## src/rtl/alu_arbiter.sv

```systemverilog
// Arbitrates NUM_REQ requesters onto one shared combinational ALU and returns results over valid/ready.
// Define ALU_ARB_FIXED_PRIO_EN for fixed priority (lowest index wins); the default is round-robin.
module alu_arbiter #(
  parameter  int NUM_REQ = 4,
  localparam int ID_W    = (NUM_REQ > 1) ? $clog2(NUM_REQ) : 1
) (
  input  logic                  clk,
  input  logic                  rst,
  input  logic [NUM_REQ-1:0]    req_valid,
  output logic [NUM_REQ-1:0]    req_ready,
  input  logic [NUM_REQ*32-1:0] req_op1,
  input  logic [NUM_REQ*32-1:0] req_op2,
  input  logic [NUM_REQ*4-1:0]  req_sel,
  output logic [31:0]           alu_op1,
  output logic [31:0]           alu_op2,
  output logic [3:0]            alu_sel,
  input  logic [31:0]           alu_out,
  output logic                  rsp_valid,
  input  logic                  rsp_ready,
  output logic [31:0]           rsp_data,
  output logic [ID_W-1:0]       rsp_id
);

  typedef enum logic [1:0] {IDLE, EXEC, RESP} state_t;

  state_t            state_q, state_d;
  logic [31:0]       op1_q, op1_d;
  logic [31:0]       op2_q, op2_d;
  logic [3:0]        sel_q, sel_d;
  logic [ID_W-1:0]   gid_q, gid_d;
  logic [31:0]       rsp_data_q, rsp_data_d;
  logic [ID_W-1:0]   rsp_id_q, rsp_id_d;
  logic [ID_W-1:0]   rr_ptr;
  logic              grant_valid;
  logic [ID_W-1:0]   grant_id;

`ifdef ALU_ARB_FIXED_PRIO_EN
  assign rr_ptr = '0;
`else
  logic [ID_W-1:0] rr_ptr_q, rr_ptr_d;

  assign rr_ptr = rr_ptr_q;

  always_comb begin
    rr_ptr_d = rr_ptr_q;
    if (state_q == RESP && rsp_ready) begin
      rr_ptr_d = (gid_q == ID_W'(NUM_REQ - 1)) ? '0 : gid_q + 1'b1;
    end
  end

  always_ff @(posedge clk) begin
    if (rst) rr_ptr_q <= '0;
    else     rr_ptr_q <= rr_ptr_d;
  end
`endif

  // Scan from the highest offset down so the requester closest to rr_ptr wins.
  always_comb begin
    int idx;
    grant_valid = 1'b0;
    grant_id    = '0;
    for (int k = NUM_REQ - 1; k >= 0; k--) begin
      idx = int'(rr_ptr) + k;
      if (idx >= NUM_REQ) idx = idx - NUM_REQ;
      if (req_valid[idx]) begin
        grant_valid = 1'b1;
        grant_id    = ID_W'(idx);
      end
    end
  end

  always_comb begin
    state_d    = state_q;
    op1_d      = op1_q;
    op2_d      = op2_q;
    sel_d      = sel_q;
    gid_d      = gid_q;
    rsp_data_d = rsp_data_q;
    rsp_id_d   = rsp_id_q;
    req_ready  = '0;
    case (state_q)
      IDLE: begin
        if (grant_valid && !rst) begin
          req_ready[grant_id] = 1'b1;
          op1_d   = req_op1[32*grant_id +: 32];
          op2_d   = req_op2[32*grant_id +: 32];
          sel_d   = req_sel[4*grant_id +: 4];
          gid_d   = grant_id;
          state_d = EXEC;
        end
      end
      EXEC: begin
        // Codes above COPY1 are illegal and yield a zero result.
        rsp_data_d = (sel_q > 4'd10) ? 32'd0 : alu_out;
        rsp_id_d   = gid_q;
        state_d    = RESP;
      end
      RESP: begin
        if (rsp_ready) state_d = IDLE;
      end
      default: state_d = IDLE;
    endcase
  end

  always_ff @(posedge clk) begin
    if (rst) begin
      state_q    <= IDLE;
      op1_q      <= '0;
      op2_q      <= '0;
      sel_q      <= '0;
      gid_q      <= '0;
      rsp_data_q <= '0;
      rsp_id_q   <= '0;
    end else begin
      state_q    <= state_d;
      op1_q      <= op1_d;
      op2_q      <= op2_d;
      sel_q      <= sel_d;
      gid_q      <= gid_d;
      rsp_data_q <= rsp_data_d;
      rsp_id_q   <= rsp_id_d;
    end
  end

  assign alu_op1   = op1_q;
  assign alu_op2   = op2_q;
  assign alu_sel   = sel_q;
  assign rsp_valid = (state_q == RESP);
  assign rsp_data  = rsp_data_q;
  assign rsp_id    = rsp_id_q;

endmodule

```

## config.mk

```make
export PLATFORM = asap7
export DESIGN_NAME = alu_arbiter
export DESIGN_NICKNAME = d
export VERILOG_FILES = /design/src/rtl/alu_arbiter.sv
export SDC_FILE = /design/constraint.sdc
export NUM_CORES = 1
export LEC_CHECK = 0
export ABC_CLOCK_PERIOD_IN_PS = 496
export BUFFER_PORTS_ARGS = -buffer_cell BUFx2_ASAP7_75t_R
export CAP_MARGIN = 20
export CORE_ASPECT_RATIO = 0.7
export CORE_MARGIN = 1
export CORE_UTILIZATION = 25
export CORNER = WC
export DETAILED_ROUTE_END_ITERATION = 7
export PLACE_DENSITY = 0.47
export SKIP_LAST_GASP = 1
export SLEW_MARGIN = 5
export SYNTH_ARGS = -nofsm -noshare
export SYNTH_HDL_FRONTEND = slang
export SYNTH_SLANG_ARGS = --single-unit
```

## constraint.sdc

```tcl
# times in ps, capacitances in fF
create_clock -name clk -period 496 [get_ports clk]
set_input_delay 24.8 -clock clk [delete_from_list [all_inputs] [get_ports clk]]
set_output_delay 24.8 -clock clk [all_outputs]
set_load 3 [all_outputs]
```

==> results of run 1 <==
[area by class of cell]
type,instances,area [sq um],area share (%)
well taps,122,3.56,2.51
clock inverters,7,1.94,1.37
multi-input cells,478,55.6,39.2
repair buffers,572,42.7,30.1
inverters,110,4.87,3.44
flip-flops and latches,108,31.5,22.2
clock buffers,9,1.57,1.11
[metrics by stage]
| stage | util, % | total power, mW | setup WS (ps) | cells |
|---|---|---|---|---|
| after floorplan | - | 0.423 | 46.1 | 792 |
| after global placement | 32.8 | 0.502 | 42.3 | 1259 |
| after detailed placement | 32.8 | 0.501 | 39.1 | 1259 |
| after CTS | 36.1 | 0.662 | 8.09 | 1400 |
| after global routing | 36.2 | 0.681 | 2.20 | 1406 |
| final | 36.2 | 0.657 | 22.0 | 1406 |
[worst max-delay path by stage]
stage,from,endpoint,slack [ps],cells past startpoint
finish,rr_ptr[0],req_ready[3],22,5
global placement,state_q[1],alu_op2[20],42,6
CTS,rr_ptr[1],req_ready[2],8,6
global route,rr_ptr[1],req_ready[3],2,5
floorplan,rr_ptr[0],alu_op1[23],46,8
detailed placement,state_q[1],alu_op2[28],39,6
[kinds of logic (layout without fill, tap and decap cells)]
group                  count (synthesis)  in the layout  share of synthesized area (%)
XOR/XNOR                               1              1                          0.162
AND/OR/NAND/NOR                       99            100                           8.86
AO/OA/AOI/OAI                        377            377                           46.8
flip-flops                           108            108                           31.7
buffers and inverters                207            698                           12.5
[sequential cells by signal, indices dropped and copies added (netlist names)]
| register | flops |
|---|---|
| rsp_id | 2 |
| rsp_data | 32 |
| alu_op2 | 32 |
| state_q | 2 |
| alu_sel | 4 |
| alu_op1 | 32 |
| rr_ptr | 2 |
| gid_q | 2 |
[where the power goes]
group	total [mW]	switching [mW]	internal (mW)
clock	0.148	0.0888	0.0595
combinational	0.259	0.127	0.131
sequential	0.250	0.00831	0.241
[metal layers]
layer  share of wire [%]  global-route usage, %  vias to the layer above
M7                     0                      0                        -
M6                     0                      0                       12
M3                    41                   15.8                      821
M5                   9.3                   4.52                       12
M1                     -                      -                     3925
M2                    37                   19.9                     5274
M4                    13                   4.65                      299
[critical path, stage by stage, from the launching register on]
cell and delay (ps):
DFFHQNx1 102, NAND2x1 24, OA211x2 69, OA211x2 62, AND2x6 49, BUFx2 48
[Yosys cell counts (2+ instances only)]
cell type	count
DFFHQNx1	108
BUFx12f	2
NAND2x1	6
AO21x1	81
AND2x2	75
AOI221x1	22
AO22x1	32
BUFx2	94
OA211x2	107
AND3x1	11
OAI21x1	2
OA21x2	4
AO222x2	37
AO32x1	37
NOR2x1	2
INVx1	109
AO221x1	9
AOI21x1	45
[what timing repair did]
item                                    CTS  global route
endpoints found under the setup margin    3            22
hold buffers                            121             5
pin swaps                                 1             1
setup buffers                             4             1
cloned                                    1             0
endpoints found under the hold margin    96             5
resized for setup                         2             4
==> results_dict.tcl, run 1 <==
set metrics [dict create \
    synth_warnings 1 \
    holdCritStartpoint "req_op1[14]" \
    grt_overflow 0 \
    synth_area_leaders "DFFHQNx1 (32%), OA211x2 (13%), AO21x1 (7.1%)" \
    grt_max_degree 84 \
    fillers 1969 \
    cp-end-kind "primary output" \
    ys_seq_area_share_pct 31.7 \
    rrSetupSlack_ps 32 \
    hold_path_end "alu_op1[14]" \
    clockRootBuffer "BUFx8" \
    vias 10343 \
    dieArea_sq_um 482 \
    cts_buffers 9 \
    rows 61 \
    hold-worst-slack_ps 4.13 \
    async_flop_share_pct 0 \
    cts_tree "built" \
    synth_cells 792 \
    drtIter0Drc 305 \
    nNetsFinal 1590 \
    place_congestion 0.582 \
    syn_nets 1103 \
    ant_nets 0 \
    track_usage_pct 9.04 \
    firstDrtPassIters 4 \
    clock_latency_ps 85 \
    grt_pass1_vias 9715 \
    clk_pin_slew_worst_paths_ps 35 \
    drv_slew 0 \
    rr_startpoint "rr_ptr[0]" \
    outcome "finished clean" \
    synthFlopType "DFFHQNx1" \
    synth_top_area_cell "DFFHQNx1" \
    p_leak_nw 1790 \
    core_area_sq_um 391 \
    dp_hpwl_microns 2730 \
    dr_wl_m3_microns 1530 \
    worstMarginPinSlew_ps 299 \
    hold_viol 0 \
    via_per_inst 7.36 \
    crit_type "reg2out" \
    synth_cell_types 27 \
    top_level_ports 418 \
    r2r_cells 8 \
    area_delta_synth_final_pct 42.8 \
    io_buffers 417 \
    routed_wl_microns 3750 \
    cp.arrival_ps 449 \
    cts.sinks 108 \
    layout_min_cycle_time_ps 474 \
    dieHeight_microns 18.7 \
    cp_max_fo 19 \
    fmax_mhz 2110 \
    tns_ps 0 \
    whs_path_depth 4 \
    min_period_over_period_pct 95.6 \
    wl_m2_microns 1390 \
    synth_area_per_cell_sq_um 0.125 \
    initial_core_util_pct 25.4 \
    route.m4.wl_microns 486 \
    placed_area_sq_um 128 \
    min-delay-path-class "in2reg" \
    yosysTopAreaCellShare_pct 31.7 \
    ir_worst_vdd_v 0.00140 \
    drc 0 \
    h-tree-depth 3 \
    final_cell_area_sq_um 142 \
    die_w_microns 25.8 \
    grt_first_pass_wirelength_microns 5430 \
    max_cap_viol_count 0 \
    slew_headroom_pct 6.49 \
    wl_per_cell_microns 2.67 \
    finalSetupViolations 0 \
    final_cell_mix "BUFx2 (555), INVx1 (108), DFFHQNx1 (108), OA211x2 (107), AO21x1 (81)" \
    clock_skew_ps 6.48 \
    cts.path.max_buffers 2 \
    rr_endpoint "alu_op2[6]" \
    cp.required_ps 471 \
    final_common_cell "BUFx2" \
    synth_area_sq_um 99.2 \
    ys_ff_latch 108 \
    startpoint_type "register" \
    rsz0062_at_grt "no" \
    antennaDiodeCount 0 \
    powerDensity_nw_per_um2 4640 \
    drive_gt1_share_pct 63.7 \
]
Note: power is estimated with default switching activity, not from simulation.
==> run 2: changes to the inputs <==
--- a/config.mk
+++ b/config.mk
@@ -10,10 +10,10 @@
 export CAP_MARGIN = 20
 export CORE_ASPECT_RATIO = 0.7
 export CORE_MARGIN = 1
-export CORE_UTILIZATION = 25
+export CORE_UTILIZATION = 35
 export CORNER = WC
 export DETAILED_ROUTE_END_ITERATION = 7
-export PLACE_DENSITY = 0.47
+export PLACE_DENSITY = 0.62
 export SKIP_LAST_GASP = 1
 export SLEW_MARGIN = 5
 export SYNTH_ARGS = -nofsm -noshare
==> run 2 against run 1 <==
- the flow now finishes with violations (negative setup slack)
- first-iteration DRC count fell by 3.9%
- sequential power barely moved
- total power rose by 1.9%
- die area fell by 26%
- global-route usage rose by 2.8 points
- critical endpoint is now req_ready[1]
==> results_dict.tcl, run 2 (synthesized netlist as in run 1, its figures left out) <==
set metrics [dict create \
    io_buffers 417 \
    layout_min_cycle_time_ps 506 \
    slowest_delay_ps 105 \
    via_per_inst 7.14 \
    path_cells "NAND2x1, OA211x2, BUFx12f, OA211x2, BUFx6f, AND2x4, BUFx6f" \
    cp_top_family "compound AO/OA/AOI/OAI gates" \
    track_usage_pct 11.8 \
    hold_viol 0 \
    die_w_microns 22.1 \
    drtIter0Drc 293 \
    drc 0 \
    clock_skew_ps 9.49 \
    h-tree-depth 3 \
    core_area_sq_um 277 \
    rows 51 \
    outcome "finished with violations" \
    cts.path.max_buffers 2 \
    cp.required_ps 471 \
    clock_latency_ps 105 \
    antennaDiodeCount 0 \
    power_uw 670 \
    powerDensity_nw_per_um2 4310 \
    crit_path_top_delay_cell "DFFHQNx1" \
    min-delay-path-class "in2reg" \
    fin_cells 1593 \
    wl_per_cell_microns 2.36 \
    clockRootBuffer "BUFx4" \
    tns_ps -33.6 \
    crit_type "reg2out" \
    drive_gt1_share_pct 68.7 \
    final_cell_area_sq_um 156 \
    ant_nets 0 \
    hold-worst-slack_ps 3.38 \
    grt_pass1_vias 10256 \
    dp_hpwl_microns 2600 \
    grt_overflow 0 \
    cts_tree "built" \
    dp.cells 1246 \
    clk_pin_slew_worst_paths_ps 52 \
    final_cell_mix "BUFx2 (749), INVx1 (108), DFFHQNx1 (108), OA211x2 (107), AO21x1 (81)" \
    top_level_ports 418 \
    max_cap_viol_count 0 \
    final_common_cell "BUFx2" \
    place_congestion 0.562 \
    failed_checks "negative setup slack" \
    cp.arrival_ps 482 \
    place_ws_ps 41.7 \
    postLayoutSetupSlackWorst_ps -10.4 \
    dr_wl_m3_microns 1630 \
    cp-end-kind "primary output" \
    crit_buf_inv 3 \
    placed_area_sq_um 128 \
    dieHeight_microns 16.1 \
    ir_worst_vdd_v 0.00166 \
    slew_headroom_pct 29.7 \
    startpoint_type "register" \
    route.m4.wl_microns 613 \
    p_leak_nw 2050 \
    wl_m2_microns 1250 \
    final_util_pct 56.2 \
    grt_first_pass_wirelength_microns 5360 \
    min_period_over_period_pct 102 \
    initial_core_util_pct 35.9 \
    cts.sinks 108 \
    cp_max_fo 5 \
    firstDrtPassIters 5 \
    drv_slew 0 \
    rsz0062_at_grt "yes" \
    vias 11379 \
    area_delta_synth_final_pct 56.7 \
    fmax_mhz 1970 \
    dieArea_sq_um 356 \
    worstMarginPinSlew_ps 225 \
    finalSetupViolations 14 \
    routed_wl_microns 3760 \
    grt_max_degree 84 \
    cts_buffers 9 \
    nNetsFinal 1797 \
]
[run 2: cell count changes in the layout (fill, tap and decap cells not counted), moves of 2 or more]
| cell | delta |
|---|---|
| BUFx2 | +194 |
| BUFx4 | +12 |
| BUFx8 | -10 |
| BUFx3 | +5 |
| BUFx12f | +3 |
| CKINVDCx8 | -3 |
| BUFx4f | +2 |
| INVx5 | +2 |
| INVx6 | +2 |
[run 2: final timing paths]
kind | startpoint | end | slack [ps] | depth (start not counted)
min reg2reg | gid_q[1] | gid_q[1] | 101 | 1
max | rr_ptr[0] | req_ready[1] | -10 | 7
min | req_op2[60] | alu_op2[28] | 3 | 4
max reg2reg | rr_ptr[0] | alu_op2[7] | -5 | 9
[run 2: where the power goes]
group,internal [mW],total [mW],switching (mW)
clock network,0.0488,0.126,0.0769
registers,0.240,0.249,0.00849
logic,0.158,0.295,0.135
[run 2: layout make-up]
type / count / area [sq um]
inverters: 110 / 4.87
flip-flops and latches: 108 / 31.5
clock inverters: 6 / 0.656
fillers: 1454 / 121
well taps: 102 / 2.97
repair buffers: 779 / 58.6
clock buffers: 10 / 1.36
multi-input cells: 478 / 55.6
[run 2: per-layer routing]
layer / share of wire [%] / global-route usage (%) / up-vias
M2: 33 / 25.6 / 5793
M1: - / - / 4339
M6: 0 / 0 / 0
M5: 6.8 / 5.13 / 0
M3: 43 / 21.4 / 984
M7: 0 / 0 / -
M4: 16 / 6.26 / 263
[run 2: what timing repair did]
action                     CTS  global route
hold buffers               255            54
setup buffers                2            16
hold endpoints to repair   103            36
gates resized for setup      4            20
gates cloned                 0             5
setup endpoints to repair    4             9
pin swaps                    0             4
[run 2: worst register-to-register path, stage delays in order (launching register included)]
cell	delay [ps]
DFFHQNx1	105
NAND2x1	24
OA211x2	73
BUFx2	38
OAI21x1	25
BUFx3	50
BUFx4f	55
AO32x1	47
AO222x2	39
BUFx2	28
